### src/rtl/serial_subtractor_pkg.sv
// Shared definitions for the bit-serial subtractor: FSM state encoding and
// the default operand width.
package serial_subtractor_pkg;

    localparam int DEFAULT_WIDTH = 8;

    typedef enum logic [1:0] {
        IDLE = 2'd0,
        RUN  = 2'd1,
        DONE = 2'd2
    } state_t;

endpackage : serial_subtractor_pkg

### src/rtl/serial_subtractor_if.sv
// Operand/result bundle for serial_subtractor.
// The optional signed-overflow flag is present only when SERIAL_SUB_OVF_EN is defined.
interface serial_subtractor_if #(
    parameter int WIDTH = serial_subtractor_pkg::DEFAULT_WIDTH
);
    logic             start;
    logic [WIDTH-1:0] a;
    logic [WIDTH-1:0] b;
    logic [WIDTH-1:0] diff;
    logic             borrow_out;
    logic             busy;
    logic             done;
`ifdef SERIAL_SUB_OVF_EN
    logic             overflow;

    modport master (
        output start, a, b,
        input  diff, borrow_out, busy, done, overflow
    );

    modport slave (
        input  start, a, b,
        output diff, borrow_out, busy, done, overflow
    );
`else
    modport master (
        output start, a, b,
        input  diff, borrow_out, busy, done
    );

    modport slave (
        input  start, a, b,
        output diff, borrow_out, busy, done
    );
`endif
endinterface : serial_subtractor_if

### src/rtl/serial_subtractor_full_subtractor.sv
// One-bit full subtractor: d = x - y - bin, bout is the borrow out.
module full_subtractor (
    input  logic x,
    input  logic y,
    input  logic bin,
    output logic d,
    output logic bout
);

    assign d    = x ^ y ^ bin;
    assign bout = (~x & y) | (~(x ^ y) & bin);

endmodule : full_subtractor

### src/rtl/serial_subtractor.sv
// Bit-serial WIDTH-bit subtractor (A - B), one bit per clock, LSB first.
// A single full_subtractor cell is time-shared across all bit positions; the
// borrow is carried between bits in a flop. Operands are captured when start
// is seen in IDLE; the result is held until the next operation completes.
// Optional feature macro: SERIAL_SUB_OVF_EN adds a signed overflow flag.
module serial_subtractor
    import serial_subtractor_pkg::*;
#(
    parameter int WIDTH = DEFAULT_WIDTH
) (
    input  logic                 clk,
    input  logic                 rst,
    serial_subtractor_if.slave   bus
);

    localparam int               CNT_W    = $clog2(WIDTH);
    localparam logic [CNT_W-1:0] LAST_CNT = CNT_W'(WIDTH - 1);
    localparam logic [CNT_W-1:0] CNT_ONE  = CNT_W'(1);

    // Registered state
    state_t           state_r;
    logic [WIDTH-1:0] a_sh_r;
    logic [WIDTH-1:0] b_sh_r;
    logic [WIDTH-1:0] res_sh_r;
    logic             br_r;
    logic [CNT_W-1:0] cnt_r;
    logic [WIDTH-1:0] diff_r;
    logic             borrow_out_r;
    logic             busy_r;
    logic             done_r;

    // Next-state values
    state_t           state_s;
    logic [WIDTH-1:0] a_sh_s;
    logic [WIDTH-1:0] b_sh_s;
    logic [WIDTH-1:0] res_sh_s;
    logic             br_s;
    logic [CNT_W-1:0] cnt_s;
    logic [WIDTH-1:0] diff_s;
    logic             borrow_out_s;
    logic             busy_s;
    logic             done_s;

    // Per-bit cell outputs
    logic             d_s;
    logic             bo_s;

`ifdef SERIAL_SUB_OVF_EN
    logic             a_msb_r;
    logic             b_msb_r;
    logic             overflow_r;
    logic             a_msb_s;
    logic             b_msb_s;
    logic             overflow_s;
`endif

    full_subtractor u_cell (
        .x    (a_sh_r[0]),
        .y    (b_sh_r[0]),
        .bin  (br_r),
        .d    (d_s),
        .bout (bo_s)
    );

    // Next-state and datapath decode: capture in IDLE, shift one bit per RUN cycle
    always_comb begin
        state_s      = state_r;
        a_sh_s       = a_sh_r;
        b_sh_s       = b_sh_r;
        res_sh_s     = res_sh_r;
        br_s         = br_r;
        cnt_s        = cnt_r;
        diff_s       = diff_r;
        borrow_out_s = borrow_out_r;
`ifdef SERIAL_SUB_OVF_EN
        a_msb_s      = a_msb_r;
        b_msb_s      = b_msb_r;
        overflow_s   = overflow_r;
`endif

        case (state_r)
            IDLE: begin
                if (bus.start) begin
                    a_sh_s   = bus.a;
                    b_sh_s   = bus.b;
                    res_sh_s = '0;
                    br_s     = 1'b0;
                    cnt_s    = '0;
`ifdef SERIAL_SUB_OVF_EN
                    a_msb_s  = bus.a[WIDTH-1];
                    b_msb_s  = bus.b[WIDTH-1];
`endif
                    state_s  = RUN;
                end else begin
                    state_s  = IDLE;
                end
            end
            RUN: begin
                res_sh_s = {d_s, res_sh_r[WIDTH-1:1]};
                a_sh_s   = {1'b0, a_sh_r[WIDTH-1:1]};
                b_sh_s   = {1'b0, b_sh_r[WIDTH-1:1]};
                br_s     = bo_s;
                if (cnt_r == LAST_CNT) begin
                    // Last bit: publish the result; counter stays at its final value
                    diff_s       = {d_s, res_sh_r[WIDTH-1:1]};
                    borrow_out_s = bo_s;
`ifdef SERIAL_SUB_OVF_EN
                    // d_s is the MSB of the result on this cycle
                    overflow_s   = (a_msb_r ^ b_msb_r) & (a_msb_r ^ d_s);
`endif
                    state_s      = DONE;
                end else begin
                    cnt_s   = cnt_r + CNT_ONE;
                    state_s = RUN;
                end
            end
            DONE: begin
                state_s = IDLE;
            end
            default: begin
                state_s = IDLE;
            end
        endcase

        busy_s = (state_s != IDLE);
        done_s = (state_s == DONE);
    end

    // State register
    always_ff @(posedge clk or posedge rst) begin
        if (rst) begin
            state_r <= IDLE;
        end else begin
            state_r <= state_s;
        end
    end

    // Datapath and output registers
    always_ff @(posedge clk or posedge rst) begin
        if (rst) begin
            a_sh_r       <= '0;
            b_sh_r       <= '0;
            res_sh_r     <= '0;
            br_r         <= 1'b0;
            cnt_r        <= '0;
            diff_r       <= '0;
            borrow_out_r <= 1'b0;
            busy_r       <= 1'b0;
            done_r       <= 1'b0;
`ifdef SERIAL_SUB_OVF_EN
            a_msb_r      <= 1'b0;
            b_msb_r      <= 1'b0;
            overflow_r   <= 1'b0;
`endif
        end else begin
            a_sh_r       <= a_sh_s;
            b_sh_r       <= b_sh_s;
            res_sh_r     <= res_sh_s;
            br_r         <= br_s;
            cnt_r        <= cnt_s;
            diff_r       <= diff_s;
            borrow_out_r <= borrow_out_s;
            busy_r       <= busy_s;
            done_r       <= done_s;
`ifdef SERIAL_SUB_OVF_EN
            a_msb_r      <= a_msb_s;
            b_msb_r      <= b_msb_s;
            overflow_r   <= overflow_s;
`endif
        end
    end

    assign bus.diff       = diff_r;
    assign bus.borrow_out = borrow_out_r;
    assign bus.busy       = busy_r;
    assign bus.done       = done_r;
`ifdef SERIAL_SUB_OVF_EN
    assign bus.overflow   = overflow_r;
`endif

endmodule : serial_subtractor

### src/flat_wrapper.sv
// flat-port wrapper written by rule: the top's interface ports become plain ports
module serial_subtractor_flat import serial_subtractor_pkg::*;
#(
    parameter int WIDTH = DEFAULT_WIDTH
)
  (clk, rst, bus_start, bus_a, bus_b, bus_diff, bus_borrow_out, bus_busy, bus_done);
  serial_subtractor_if #(.WIDTH(WIDTH)) bus_i ();
  input  logic clk;
  input  logic rst;
  input wire logic [$bits(bus_i.start)-1:0] bus_start;
  input wire logic [$bits(bus_i.a)-1:0] bus_a;
  input wire logic [$bits(bus_i.b)-1:0] bus_b;
  output wire logic [$bits(bus_i.diff)-1:0] bus_diff;
  output wire logic [$bits(bus_i.borrow_out)-1:0] bus_borrow_out;
  output wire logic [$bits(bus_i.busy)-1:0] bus_busy;
  output wire logic [$bits(bus_i.done)-1:0] bus_done;
  assign bus_i.start = bus_start;
  assign bus_i.a = bus_a;
  assign bus_i.b = bus_b;
  assign bus_diff = bus_i.diff;
  assign bus_borrow_out = bus_i.borrow_out;
  assign bus_busy = bus_i.busy;
  assign bus_done = bus_i.done;
  serial_subtractor #(.WIDTH(WIDTH)) u_core (.clk(clk), .rst(rst), .bus(bus_i));
endmodule
### config.mk
export PLATFORM = asap7
export DESIGN_NAME = serial_subtractor_flat
export DESIGN_NICKNAME = d
export VERILOG_FILES = /design/src/rtl/serial_subtractor_pkg.sv /design/src/rtl/serial_subtractor_if.sv /design/src/rtl/serial_subtractor_full_subtractor.sv /design/src/rtl/serial_subtractor.sv /design/src/flat_wrapper.sv
export SDC_FILE = /design/constraint.sdc
export NUM_CORES = 1
export LEC_CHECK = 0
export ABC_AREA = 1
export BUFFER_PORTS_ARGS = -buffer_cell BUFx2_ASAP7_75t_R
export CAP_MARGIN = 0
export CORE_MARGIN = 1.5
export CORE_UTILIZATION = 23
export CORNER = TC
export CTS_CLUSTER_DIAMETER = 50
export DETAILED_ROUTE_END_ITERATION = 16
export GPL_ROUTABILITY_DRIVEN = 0
export GPL_TIMING_DRIVEN = 0
export HOLD_SLACK_MARGIN = 15.0
export PLACE_DENSITY = 0.48
export SYNTH_ARGS = -nofsm -noshare
export SYNTH_HDL_FRONTEND = slang
export SYNTH_HIERARCHICAL = 1
export SYNTH_MINIMUM_KEEP_SIZE = 0
export SYNTH_SLANG_ARGS = --single-unit
### constraint.sdc
# times in ps, capacitances in fF
create_clock -name clk -period 510 [get_ports clk]
set_clock_uncertainty 10 [all_clocks]
set_input_delay 51 -clock clk [delete_from_list [all_inputs] [get_ports clk]]
set_output_delay 51 -clock clk [all_outputs]
set_load 5 [all_outputs]
==> results.py, run 1 <==
metrics = {
    "outcome": {
        "status": "completed",
    },
    "sta": {
        "grt_setup_unrepaired": "false",
        "layout_worst_path_cycle_share": 0.4957,
        "hold_violations": 0,
        "relSlewSlack": 0.6529,
        "worst_pin_slew_ps": 111.1,
        "fin_hold_ws_ps": 14.56,
        "setup_tns_ps": 0,
        "achievable-frequency_mhz": 3955,
        "period_needed_ps": 252.8,
        "setup_viol_count_final": 0,
        "final_report_max_slew_violation_count": 0,
    },
    "power": {
        "net-switching-power_uw": 234.6,
        "power.clock.fraction": 0.113,
        "power.ir.vdd_worst_mv": 2.114,
        "sw_frac_of_total": 0.4471,
        "powerDensity_nw_per_um2": 13200,
        "pwr-share-seq": 0.318,
        "static_leakage_uw": 0.02631,
        "cellInternalPower_uw": 290.1,
        "total_power_uw": 524.6,
        "power.share.combinational": 0.569,
    },
    "clocking": {
        "clk_latency_ps": 56,
        "worst_setup_hold_path_clk_slew_ps": 24,
        "cts_buffer_depth": 2,
        "numCtsBuffers": 5,
        "htreeDepth": 2,
        "tritoncts_num_sinks": 39,
        "cts_root_buffer": "BUFx4",
        "cts.repair_timing.setup_buffer_count": 0,
        "tritoncts": "built",
    },
    "synth": {
        "syn-instance-count": 208,
        "synth-main-ff-cell": "DFFASRHQNx1",
        "synth_area_sq_um": 30.94,
        "synth.yosys.warnings": 34,
        "postSynthRegisterBits": 39,
        "synthesis.area_per_instance_sq_um": 0.1487,
        "synth_top_area_share": 0.4779,
        "synth.most_common_cell": "OAI21x1",
        "async_reset_ff_frac": 1.000,
        "synth_seq_area_share": 0.4779,
        "yosys-top-cells-count": "OAI21x1, DFFASRHQNx1, INVx1, NAND2x1, NOR2x1",
        "yosysUniqueCellTypes": 25,
        "synthDominantAreaCellType": "DFFASRHQNx1",
        "ys_top_cells_by_area": "DFFASRHQNx1, OAI21x1, NAND2x1",
    },
    "drt": {
        "drt_iter0_drc": 23,
        "avgRoutedWirePerCell_um": 1.450,
        "vias": 1952,
        "drt_pass1_iterations": 3,
        "per_cell_via_count_in_the_routed_design": 5.044,
        "remaining_drc_errors": 0,
        "total_wire_length_um": 561,
        "drtAntennaViolNets": 0,
    },
    "grt": {
        "overflow_left_after_global_routing": 0,
        "grtUsageTotal": 0.03420,
        "grt_pass1_vias": 2028,
        "first_pass_grt_wire_length_um": 924,
        "largest_net_degree_at_the_start_of_global_routing": 24,
    },
    "place": {
        "port_buffers": 29,
        "post-place-cells": 360,
        "hpwl_um": 436.7,
    },
    "worst_hold_path": {
        "hp-class": "input port to async pin",
    },
    "worst_setup_path": {
        "regToRegEndpoint": "u_core/b_sh_r[0]",
        "reg2reg_slack_ps": 279,
        "critical_path_arrival_ps": 192,
        "worst_setup_path_startpoint": "u_core/bus.done",
        "worst-setup-path-type": "flop to output pin",
        "crit_required_ps": 449,
        "cp_max_fo": 6,
        "end_kind": "output pin",
        "startpoint_type_of_the_worst_setup_path": "flop",
        "critical_path.reg2reg.startpoint": "u_core/bus.done",
        "reg2regPathDepth": 6,
    },
    "final_layout": {
        "final_nets": 322,
        "final_cell_count_no_fill": 387,
        "area_delta_synth_final_pct": 28.46,
        "post_route_cells_drive_above_1_share": 0.2640,
        "antenna_cells": 0,
        "multiInputGateArea_sq_um": 12.32,
        "seqCellArea_sq_um": 14.78,
        "fillers": 650,
    },
    "floorplan": {
        "core_area_sq_um": 131.0,
        "num_io_pins": 30,
        "die_x_um": 14.60,
        "core.rowCount": 42,
        "die_y_um": 14.60,
        "initial_util": 0.2361,
        "dieArea_sq_um": 213.1,
    },
    "job": {
        "drv_cap": 0,
    },
}
## cells in the final DEF, fill, tap and decap left out, drive strengths merged
master,n
BUF,68
INV,42
OAI21,40
DFFASRHQN,39
TIEHI,39
NAND2,29
NOR2,22
AO21,7
AOI21,4
NAND3,3
OAI22,3
AND3,2
NOR3,1
AO22,1
OR3,1
AND2,1
FA,1
## cell type report
cell class / count / area share
Timing Repair Buffer: 49 / 0.09611
Clock buffer: 8 / 0.02164
Buffer: 11 / 0.04402
Multi-Input combinational cell: 115 / 0.3100
Sequential cell: 39 / 0.3720
Tie cell: 39 / 0.04292
Inverter: 42 / 0.05172
Tap cell: 84 / 0.06163
## critical path: stages, from the launching register on
cell and delay (ps):
DFFASRHQNx1 71, BUFx12f 28, INVx8 9, BUFx2 27
## power by group through the flow
stage                     Clock [uW]  Sequential, uW  Combinational (uW)
final                           59.0             167                 299
after global routing            62.3             170                 317
after CTS                       60.5             168                 303
after detailed placement           0             170                 300
after global placement             0             170                 298
after floorplan                    0             168                 260
## how the worst max path moves through the flow
stage	end	depth (start not counted)	slack, ps
finish	bus_done	3	257
global placement	u_core/b_sh_r[0]	6	278
global route	bus_done	3	251
floorplan	u_core/a_sh_r[2]	7	295
CTS	bus_done	3	255
detailed placement	u_core/b_sh_r[0]	6	276
## logic make-up (layout without fill, tap and decap cells)
kind of cell             count (synthesis)  after routing  share of synthesized area
AO/OA/AOI/OAI                           55             55                     0.2041
other                                    1             39                   0.001414
buffers and inverters                   53            110                     0.1225
adder cells (fa/ha/maj)                  1              1                   0.006598
flip-flops                              39             39                     0.4779
AND/OR/NAND/NOR                         59             59                     0.1876
## layer usage
| metal | vias to the layer above | track usage | wire [um] |
|---|---|---|---|
| M1 | 782 | - | - |
| M2 | 1086 | 0.07816 | 252 |
| M3 | 63 | 0.06496 | 260 |
| M4 | 21 | 0.01303 | 30 |
| M5 | 0 | 0.01101 | 18 |
| M6 | 0 | 0 | 0 |
| M7 | - | 0 | 0 |
## flip-flops by register name (all words and copies together), names as in the netlist
signal / flops
u_core/a_sh_r: 8
u_core/b_sh_r: 8
u_core/br_r: 1
u_core/bus.borrow_out: 1
u_core/bus.busy: 1
u_core/bus.diff: 8
u_core/bus.done: 1
u_core/cnt_r: 3
u_core/res_sh_r: 7
u_core/state_r: 1
## repair_timing
item | in CTS | in global routing
hold endpoints to repair | 32 | 0
setup endpoints to repair | 0 | 0
hold buffers | 19 | 0
gates resized for setup | 0 | 0
## metrics by stage
stage,worst slack (ps),util,area [sq um]
floorplan,295.0,-,32.60
global placement,278.0,0.2836,37.16
detailed placement,275.9,0.2862,37.50
CTS,255.3,0.3033,39.75
global route,250.6,0.3033,39.75
finish,257.2,0.3033,39.75
Note: power is estimated with default switching activity, not from simulation.
==> run 2, diff against run 1 <==
--- a/config.mk
+++ b/config.mk
@@ -16,7 +16,7 @@
 export GPL_ROUTABILITY_DRIVEN = 0
 export GPL_TIMING_DRIVEN = 0
 export HOLD_SLACK_MARGIN = 15.0
-export PLACE_DENSITY = 0.48
+export PLACE_DENSITY = 0.49
 export SYNTH_ARGS = -nofsm -noshare
 export SYNTH_HDL_FRONTEND = slang
 export SYNTH_HIERARCHICAL = 1
==> constraint.sdc (replaced) <==
# times in ps, capacitances in fF
create_clock -name clk -period 220 [get_ports clk]
set_clock_uncertainty 10 [all_clocks]
set_input_delay 22 -clock clk [delete_from_list [all_inputs] [get_ports clk]]
set_output_delay 22 -clock clk [all_outputs]
set_load 5 [all_outputs]
==> run 2 against run 1 <==
  * Final cell count up 12%
  * Routed wire length grew 5.7%
  * Die area unchanged
  * Flip-flop and latch count did not move
  * Largest cell class unchanged
  * Clock-buffer cell count fell by 1
  * Worst hold slack better by 5.8 ps
  * Via count rose by 9.1%
  * Critical endpoint is now u_core/bus.diff[7]
  * Critical path depth up 3
  * Non-clock buffer count increased by 47
  * Highest routed layer unchanged
==> results.py, run 2 (synthesis gave the netlist of run 1 again) <==
metrics = {
    "final_layout": {
        "layout.core_utilization": 0.3367,
        "most_common_cell_after_layout_fill_and_taps_aside": "BUFx2",
        "final_nets": 369,
        "antenna_cells": 0,
        "post_route_cells_drive_above_1_share": 0.3800,
        "layout.cells.most_common_list": "BUFx2, OAI21x1, DFFASRHQNx1, TIEHIx1, INVx1",
        "finalInstanceArea_sq_um": 44.12,
        "area_delta_synth_final_pct": 42.60,
    },
    "clocking": {
        "clk_latency_ps": 56,
        "cts_buffer_depth": 2,
        "worst_setup_hold_path_clk_slew_ps": 24,
        "tritoncts": "built",
        "tritoncts_num_sinks": 39,
        "cts_root_buffer": "BUFx4",
        "numCtsBuffers": 5,
        "htreeDepth": 2,
    },
    "sta": {
        "hold_violations": 0,
        "layout_worst_path_cycle_share": 0.9803,
        "achievable-frequency_mhz": 4637,
        "relSlewSlack": 0.7631,
        "period_needed_ps": 215.7,
        "grt_setup_unrepaired": "true",
        "worst_pin_slew_ps": 75.79,
        "setup_viol_count_final": 0,
        "fin_hold_ws_ps": 20.33,
        "final_report_max_slew_violation_count": 0,
    },
    "floorplan": {
        "dieArea_sq_um": 213.1,
        "die_x_um": 14.60,
        "num_io_pins": 30,
        "core_area_sq_um": 131.0,
        "core.rowCount": 42,
        "die_y_um": 14.60,
        "initial_util": 0.2361,
    },
    "worst_setup_path": {
        "reg2reg_slack_ps": 4,
        "startpoint_type_of_the_worst_setup_path": "flop",
        "critical_path_arrival_ps": 243,
        "crit_required_ps": 248,
        "worst-setup-path-type": "flop to flop",
        "reg2regPathDepth": 6,
        "cp_max_fo": 2,
        "end_kind": "flop",
    },
    "drt": {
        "total_wire_length_um": 593,
        "drt_iter0_drc": 32,
        "route.layer.m2.wl_um": 262,
        "remaining_drc_errors": 0,
        "avgRoutedWirePerCell_um": 1.366,
        "m4_wirelength_um": 29,
        "top_signal_layer_used": "M5",
        "drtAntennaViolNets": 0,
        "wl_m3_um": 285,
        "drt_pass1_iterations": 4,
        "vias": 2130,
        "per_cell_via_count_in_the_routed_design": 4.908,
    },
    "power": {
        "total_power_uw": 1315,
        "powerDensity_nw_per_um2": 29810,
        "static_leakage_uw": 0.03180,
        "power.ir.vdd_worst_mv": 5.292,
    },
    "grt": {
        "largest_net_degree_at_the_start_of_global_routing": 24,
        "grtUsageTotal": 0.03631,
        "grt_pass1_vias": 2139,
        "first_pass_grt_wire_length_um": 990,
        "overflow_left_after_global_routing": 0,
    },
    "job": {
        "drv_cap": 0,
    },
    "outcome": {
        "status": "completed",
    },
    "place": {
        "placement.cell_area_sq_um": 37.50,
        "hpwl_um": 439.6,
        "port_buffers": 29,
    },
    "worst_hold_path": {
        "holdPathStages": 6,
        "hp-class": "input port to flop",
    },
}
## run 2: cell types whose count changed in the layout (fill, tap and decap cells not counted), sizes merged
| cell | previous run | this run |
|---|---|---|
| INV | 42 | 43 |
| BUF | 68 | 114 |
## run 2: through the flow
stage | instances | setup TNS, ps | setup WS (ps)
6_report | 434 | 0 | 4.328
5_1_grt | 434 | -4.941 | -2.369
4_1_cts | 427 | -0.9795 | -0.8063
3_5_place_dp | 360 | -78.23 | -11.17
3_3_place_gp | 359 | -76.62 | -10.64
2_1_floorplan | 246 | 0 | 4.956
## run 2: what timing repair did
| action | 4_1_cts | 5_1_grt |
|---|---|---|
| setup endpoints to repair | 14 | 30 |
| endpoints found under the hold margin | 45 | 0 |
| setup buffers | 5 | 7 |
| pin swaps | 2 | 4 |
| hold buffers | 54 | 0 |
| gates resized for setup | 6 | 10 |
## run 2: final timing paths
path | from | endpoint
setup / recovery | u_core/a_sh_r[0] | u_core/bus.diff[7]
hold / removal | bus_b[7] | u_core/b_sh_r[7]
setup reg to reg | u_core/a_sh_r[0] | u_core/bus.diff[7]
min in group asynchronous | rst | u_core/b_sh_r[3]
hold reg to reg | u_core/a_sh_r[7] | u_core/a_sh_r[7]
max in group asynchronous | rst | u_core/cnt_r[1]
## run 2: critical path, cell delays in order (launching register included)
cell         delay [ps]
DFFASRHQNx1          61
INVx2                13
INVx3                10
FAx1                 46
AND3x2               36
NAND2x1              12
OAI21x1               9
## run 2: final cells by class
cell class | instances | area, sq um
fillers | 685 | 86.93
flip-flops and latches | 39 | 14.78
multi-input cells | 115 | 12.52
repair buffers | 96 | 7.727
well taps | 84 | 2.449
inverters | 42 | 2.100
plain buffers | 11 | 1.866
tie cells | 39 | 1.706
clock buffers | 7 | 0.8894
clock inverters | 1 | 0.07290
## run 2: where the power goes
part | internal, uW | leakage (uW) | switching [uW]
clock network | 77.1 | 0.00122 | 71.1
logic | 330 | 0.0240 | 448
registers | 338 | 0.00654 | 51.1
total | 745 | 0.0318 | 570
## run 2: per-layer routing
| layer | up-vias | global-route usage |
|---|---|---|
| M3 | 58 | 0.07125 |
| M2 | 1173 | 0.08239 |
| M1 | 875 | - |
| M5 | 0 | 0.01004 |
| M4 | 24 | 0.01303 |
| M7 | - | 0 |
| M6 | 0 | 0 |
==> run 3, diff against run 2 <==
--- a/config.mk
+++ b/config.mk
@@ -9,14 +9,14 @@
 export BUFFER_PORTS_ARGS = -buffer_cell BUFx2_ASAP7_75t_R
 export CAP_MARGIN = 0
 export CORE_MARGIN = 1.5
-export CORE_UTILIZATION = 23
+export CORE_UTILIZATION = 50
 export CORNER = TC
 export CTS_CLUSTER_DIAMETER = 50
 export DETAILED_ROUTE_END_ITERATION = 16
 export GPL_ROUTABILITY_DRIVEN = 0
 export GPL_TIMING_DRIVEN = 0
 export HOLD_SLACK_MARGIN = 15.0
-export PLACE_DENSITY = 0.49
+export PLACE_DENSITY = 0.82
 export SYNTH_ARGS = -nofsm -noshare
 export SYNTH_HDL_FRONTEND = slang
 export SYNTH_HIERARCHICAL = 1
==> run 3 against run 2 <==
  * Utilization up 38 points
  * Worst setup slack worse by 0.56 ps
  * Critical path depth down 3
  * Highest routed layer unchanged
  * Critical path type is now flop to output pin
  * Register-to-register slack about the same
==> results.py, run 3 (synthesis gave the netlist of run 1 again) <==
metrics = {
    "outcome": {
        "status": "completed",
    },
    "drt": {
        "drtAntennaViolNets": 0,
        "route.layer.m2.wl_um": 198,
        "vias": 2236,
        "drt_pass1_iterations": 3,
        "drt_iter0_drc": 36,
        "wl_m3_um": 296,
        "avgRoutedWirePerCell_um": 1.416,
        "per_cell_via_count_in_the_routed_design": 5.576,
        "remaining_drc_errors": 0,
        "m4_wirelength_um": 50,
        "total_wire_length_um": 568,
    },
    "worst_setup_path": {
        "worst-setup-path-type": "flop to output pin",
        "critPathMaxStageDelay_ps": 65,
        "regToRegEndpoint": "u_core/a_sh_r[1]",
        "crit_path_cell_trace": "BUFx12 -> INVx8 -> BUFx4f",
        "cp_max_fo": 6,
        "critical_path_arrival_ps": 184,
        "critical_path.reg2reg.startpoint": "u_core/bus.done",
        "worst_setup_path_startpoint": "u_core/bus.done",
        "reg2regPathDepth": 7,
        "cpLargestDelayFamily": "flip-flops",
        "critical_path_buf_inv_count": 3,
        "reg2reg_slack_ps": 4,
        "end_kind": "output pin",
        "crit_required_ps": 188,
        "startpoint_type_of_the_worst_setup_path": "flop",
        "critical_path_cell_count": 3,
        "timing.critical_path.slowest_stage_cell": "DFFASRHQNx1",
    },
    "grt": {
        "overflow_left_after_global_routing": 0,
        "grtUsageTotal": 0.06130,
        "grt_pass1_vias": 2166,
        "first_pass_grt_wire_length_um": 962,
        "largest_net_degree_at_the_start_of_global_routing": 17,
    },
    "sta": {
        "final_report_max_slew_violation_count": 0,
        "relSlewSlack": 0.5619,
        "period_needed_ps": 216.2,
        "fin_hold_ws_ps": 20.11,
        "setup_tns_ps": 0,
        "hold_violations": 0,
        "worst_pin_slew_ps": 140.2,
        "achievable-frequency_mhz": 4625,
        "setup_viol_count_final": 0,
        "grt_setup_unrepaired": "true",
        "layout_worst_path_cycle_share": 0.9829,
        "worst_slack_ps": 3.764,
    },
    "clocking": {
        "worst_setup_hold_path_clk_slew_ps": 31,
        "clk_latency_ps": 52,
        "cts_buffer_depth": 2,
        "tritoncts_num_sinks": 39,
        "numCtsBuffers": 5,
        "cts_root_buffer": "BUFx2",
        "htreeDepth": 2,
        "tritoncts": "built",
    },
    "final_layout": {
        "most_common_cell_after_layout_fill_and_taps_aside": "BUFx2",
        "layout.cells.most_common_list": "BUFx2, OAI21x1, DFFASRHQNx1, TIEHIx1, INVx1",
        "antenna_cells": 0,
        "final_cell_count_no_fill": 401,
        "post_route_cells_drive_above_1_share": 0.3652,
        "final_nets": 366,
        "layout.core_utilization": 0.7150,
        "area_delta_synth_final_pct": 36.80,
        "fillers": 295,
    },
    "place": {
        "hpwl_um": 400.8,
        "preCtsSetupSlack_ps": -8.009,
        "post-place-cells": 333,
        "port_buffers": 29,
    },
    "floorplan": {
        "num_io_pins": 30,
        "core_area_sq_um": 59.19,
        "core.rowCount": 28,
        "initial_util": 0.5227,
        "die_x_um": 10.87,
        "die_y_um": 10.87,
        "dieArea_sq_um": 118.1,
    },
    "power": {
        "power.ir.vdd_worst_mv": 8.131,
        "powerDensity_nw_per_um2": 29440,
        "static_leakage_uw": 0.03027,
    },
    "worst_hold_path": {
        "hp-class": "input port to async pin",
    },
    "job": {
        "drv_cap": 0,
    },
}
## run 3: metrics by stage
stage / total power (uW) / area [sq um]
6_report: 1246 / 42.33
5_1_grt: 1294 / 42.33
3_3_place_gp: 1070 / 36.35
2_1_floorplan: 991.3 / 32.60
3_5_place_dp: 1084 / 36.64
4_1_cts: 1206 / 41.31
## run 3: worst max-delay path by stage
stage / slack, ps / to
after detailed placement: -8 / u_core/a_sh_r[5]
after global placement: -3 / u_core/b_sh_r[0]
final: 4 / bus_done
after floorplan: 5 / u_core/a_sh_r[2]
after global routing: -4 / u_core/bus.diff[7]
after CTS: 1 / u_core/a_sh_r[5]
## run 3: worst register-to-register path: stages, from the launching register on
cell and delay (ps):
DFFASRHQNx1 64, BUFx12 30, INVx8 12, AOI21x1 14, BUFx6f 21, BUFx3 22, OAI21x1 14, OAI21x1 13
## run 3: per-layer routing
| layer | vias to the layer above | global-route usage | share of wire |
|---|---|---|---|
| M2 | 1227 | 0.1299 | 0.35 |
| M5 | 0 | 0.01888 | 0.039 |
| M4 | 26 | 0.02161 | 0.088 |
| M1 | 867 | - | - |
| M7 | - | 0 | 0 |
| M6 | 0 | 0 | 0 |
| M3 | 116 | 0.1270 | 0.52 |
## run 3: final cells by class
| cell class | instances | area [sq um] | share of cell area |
|---|---|---|---|
| buffer | 11 | 1.866 | 0.04409 |
| clock buffer | 6 | 0.4374 | 0.01033 |
| tie | 39 | 1.706 | 0.04030 |
| tap | 56 | 1.633 | 0.03858 |
| multi-input combinational | 115 | 12.51 | 0.2956 |
| timing repair buffer | 93 | 7.290 | 0.1722 |
| inverter | 42 | 2.100 | 0.04960 |
| sequential | 39 | 14.78 | 0.3493 |
## run 3: what timing repair did
item / CTS / global route
endpoints found under the setup margin: 19 / 23
pin swaps: 2 / 3
hold buffers: 52 / 0
resized for setup: 8 / 7
gates cloned: 1 / 0
hold endpoints to repair: 36 / 0
setup buffers: 2 / 7
## run 3: power by group
group          internal, uW  switching [uW]
registers               337            53.3
logic                   318             449
clock network          27.8            60.8
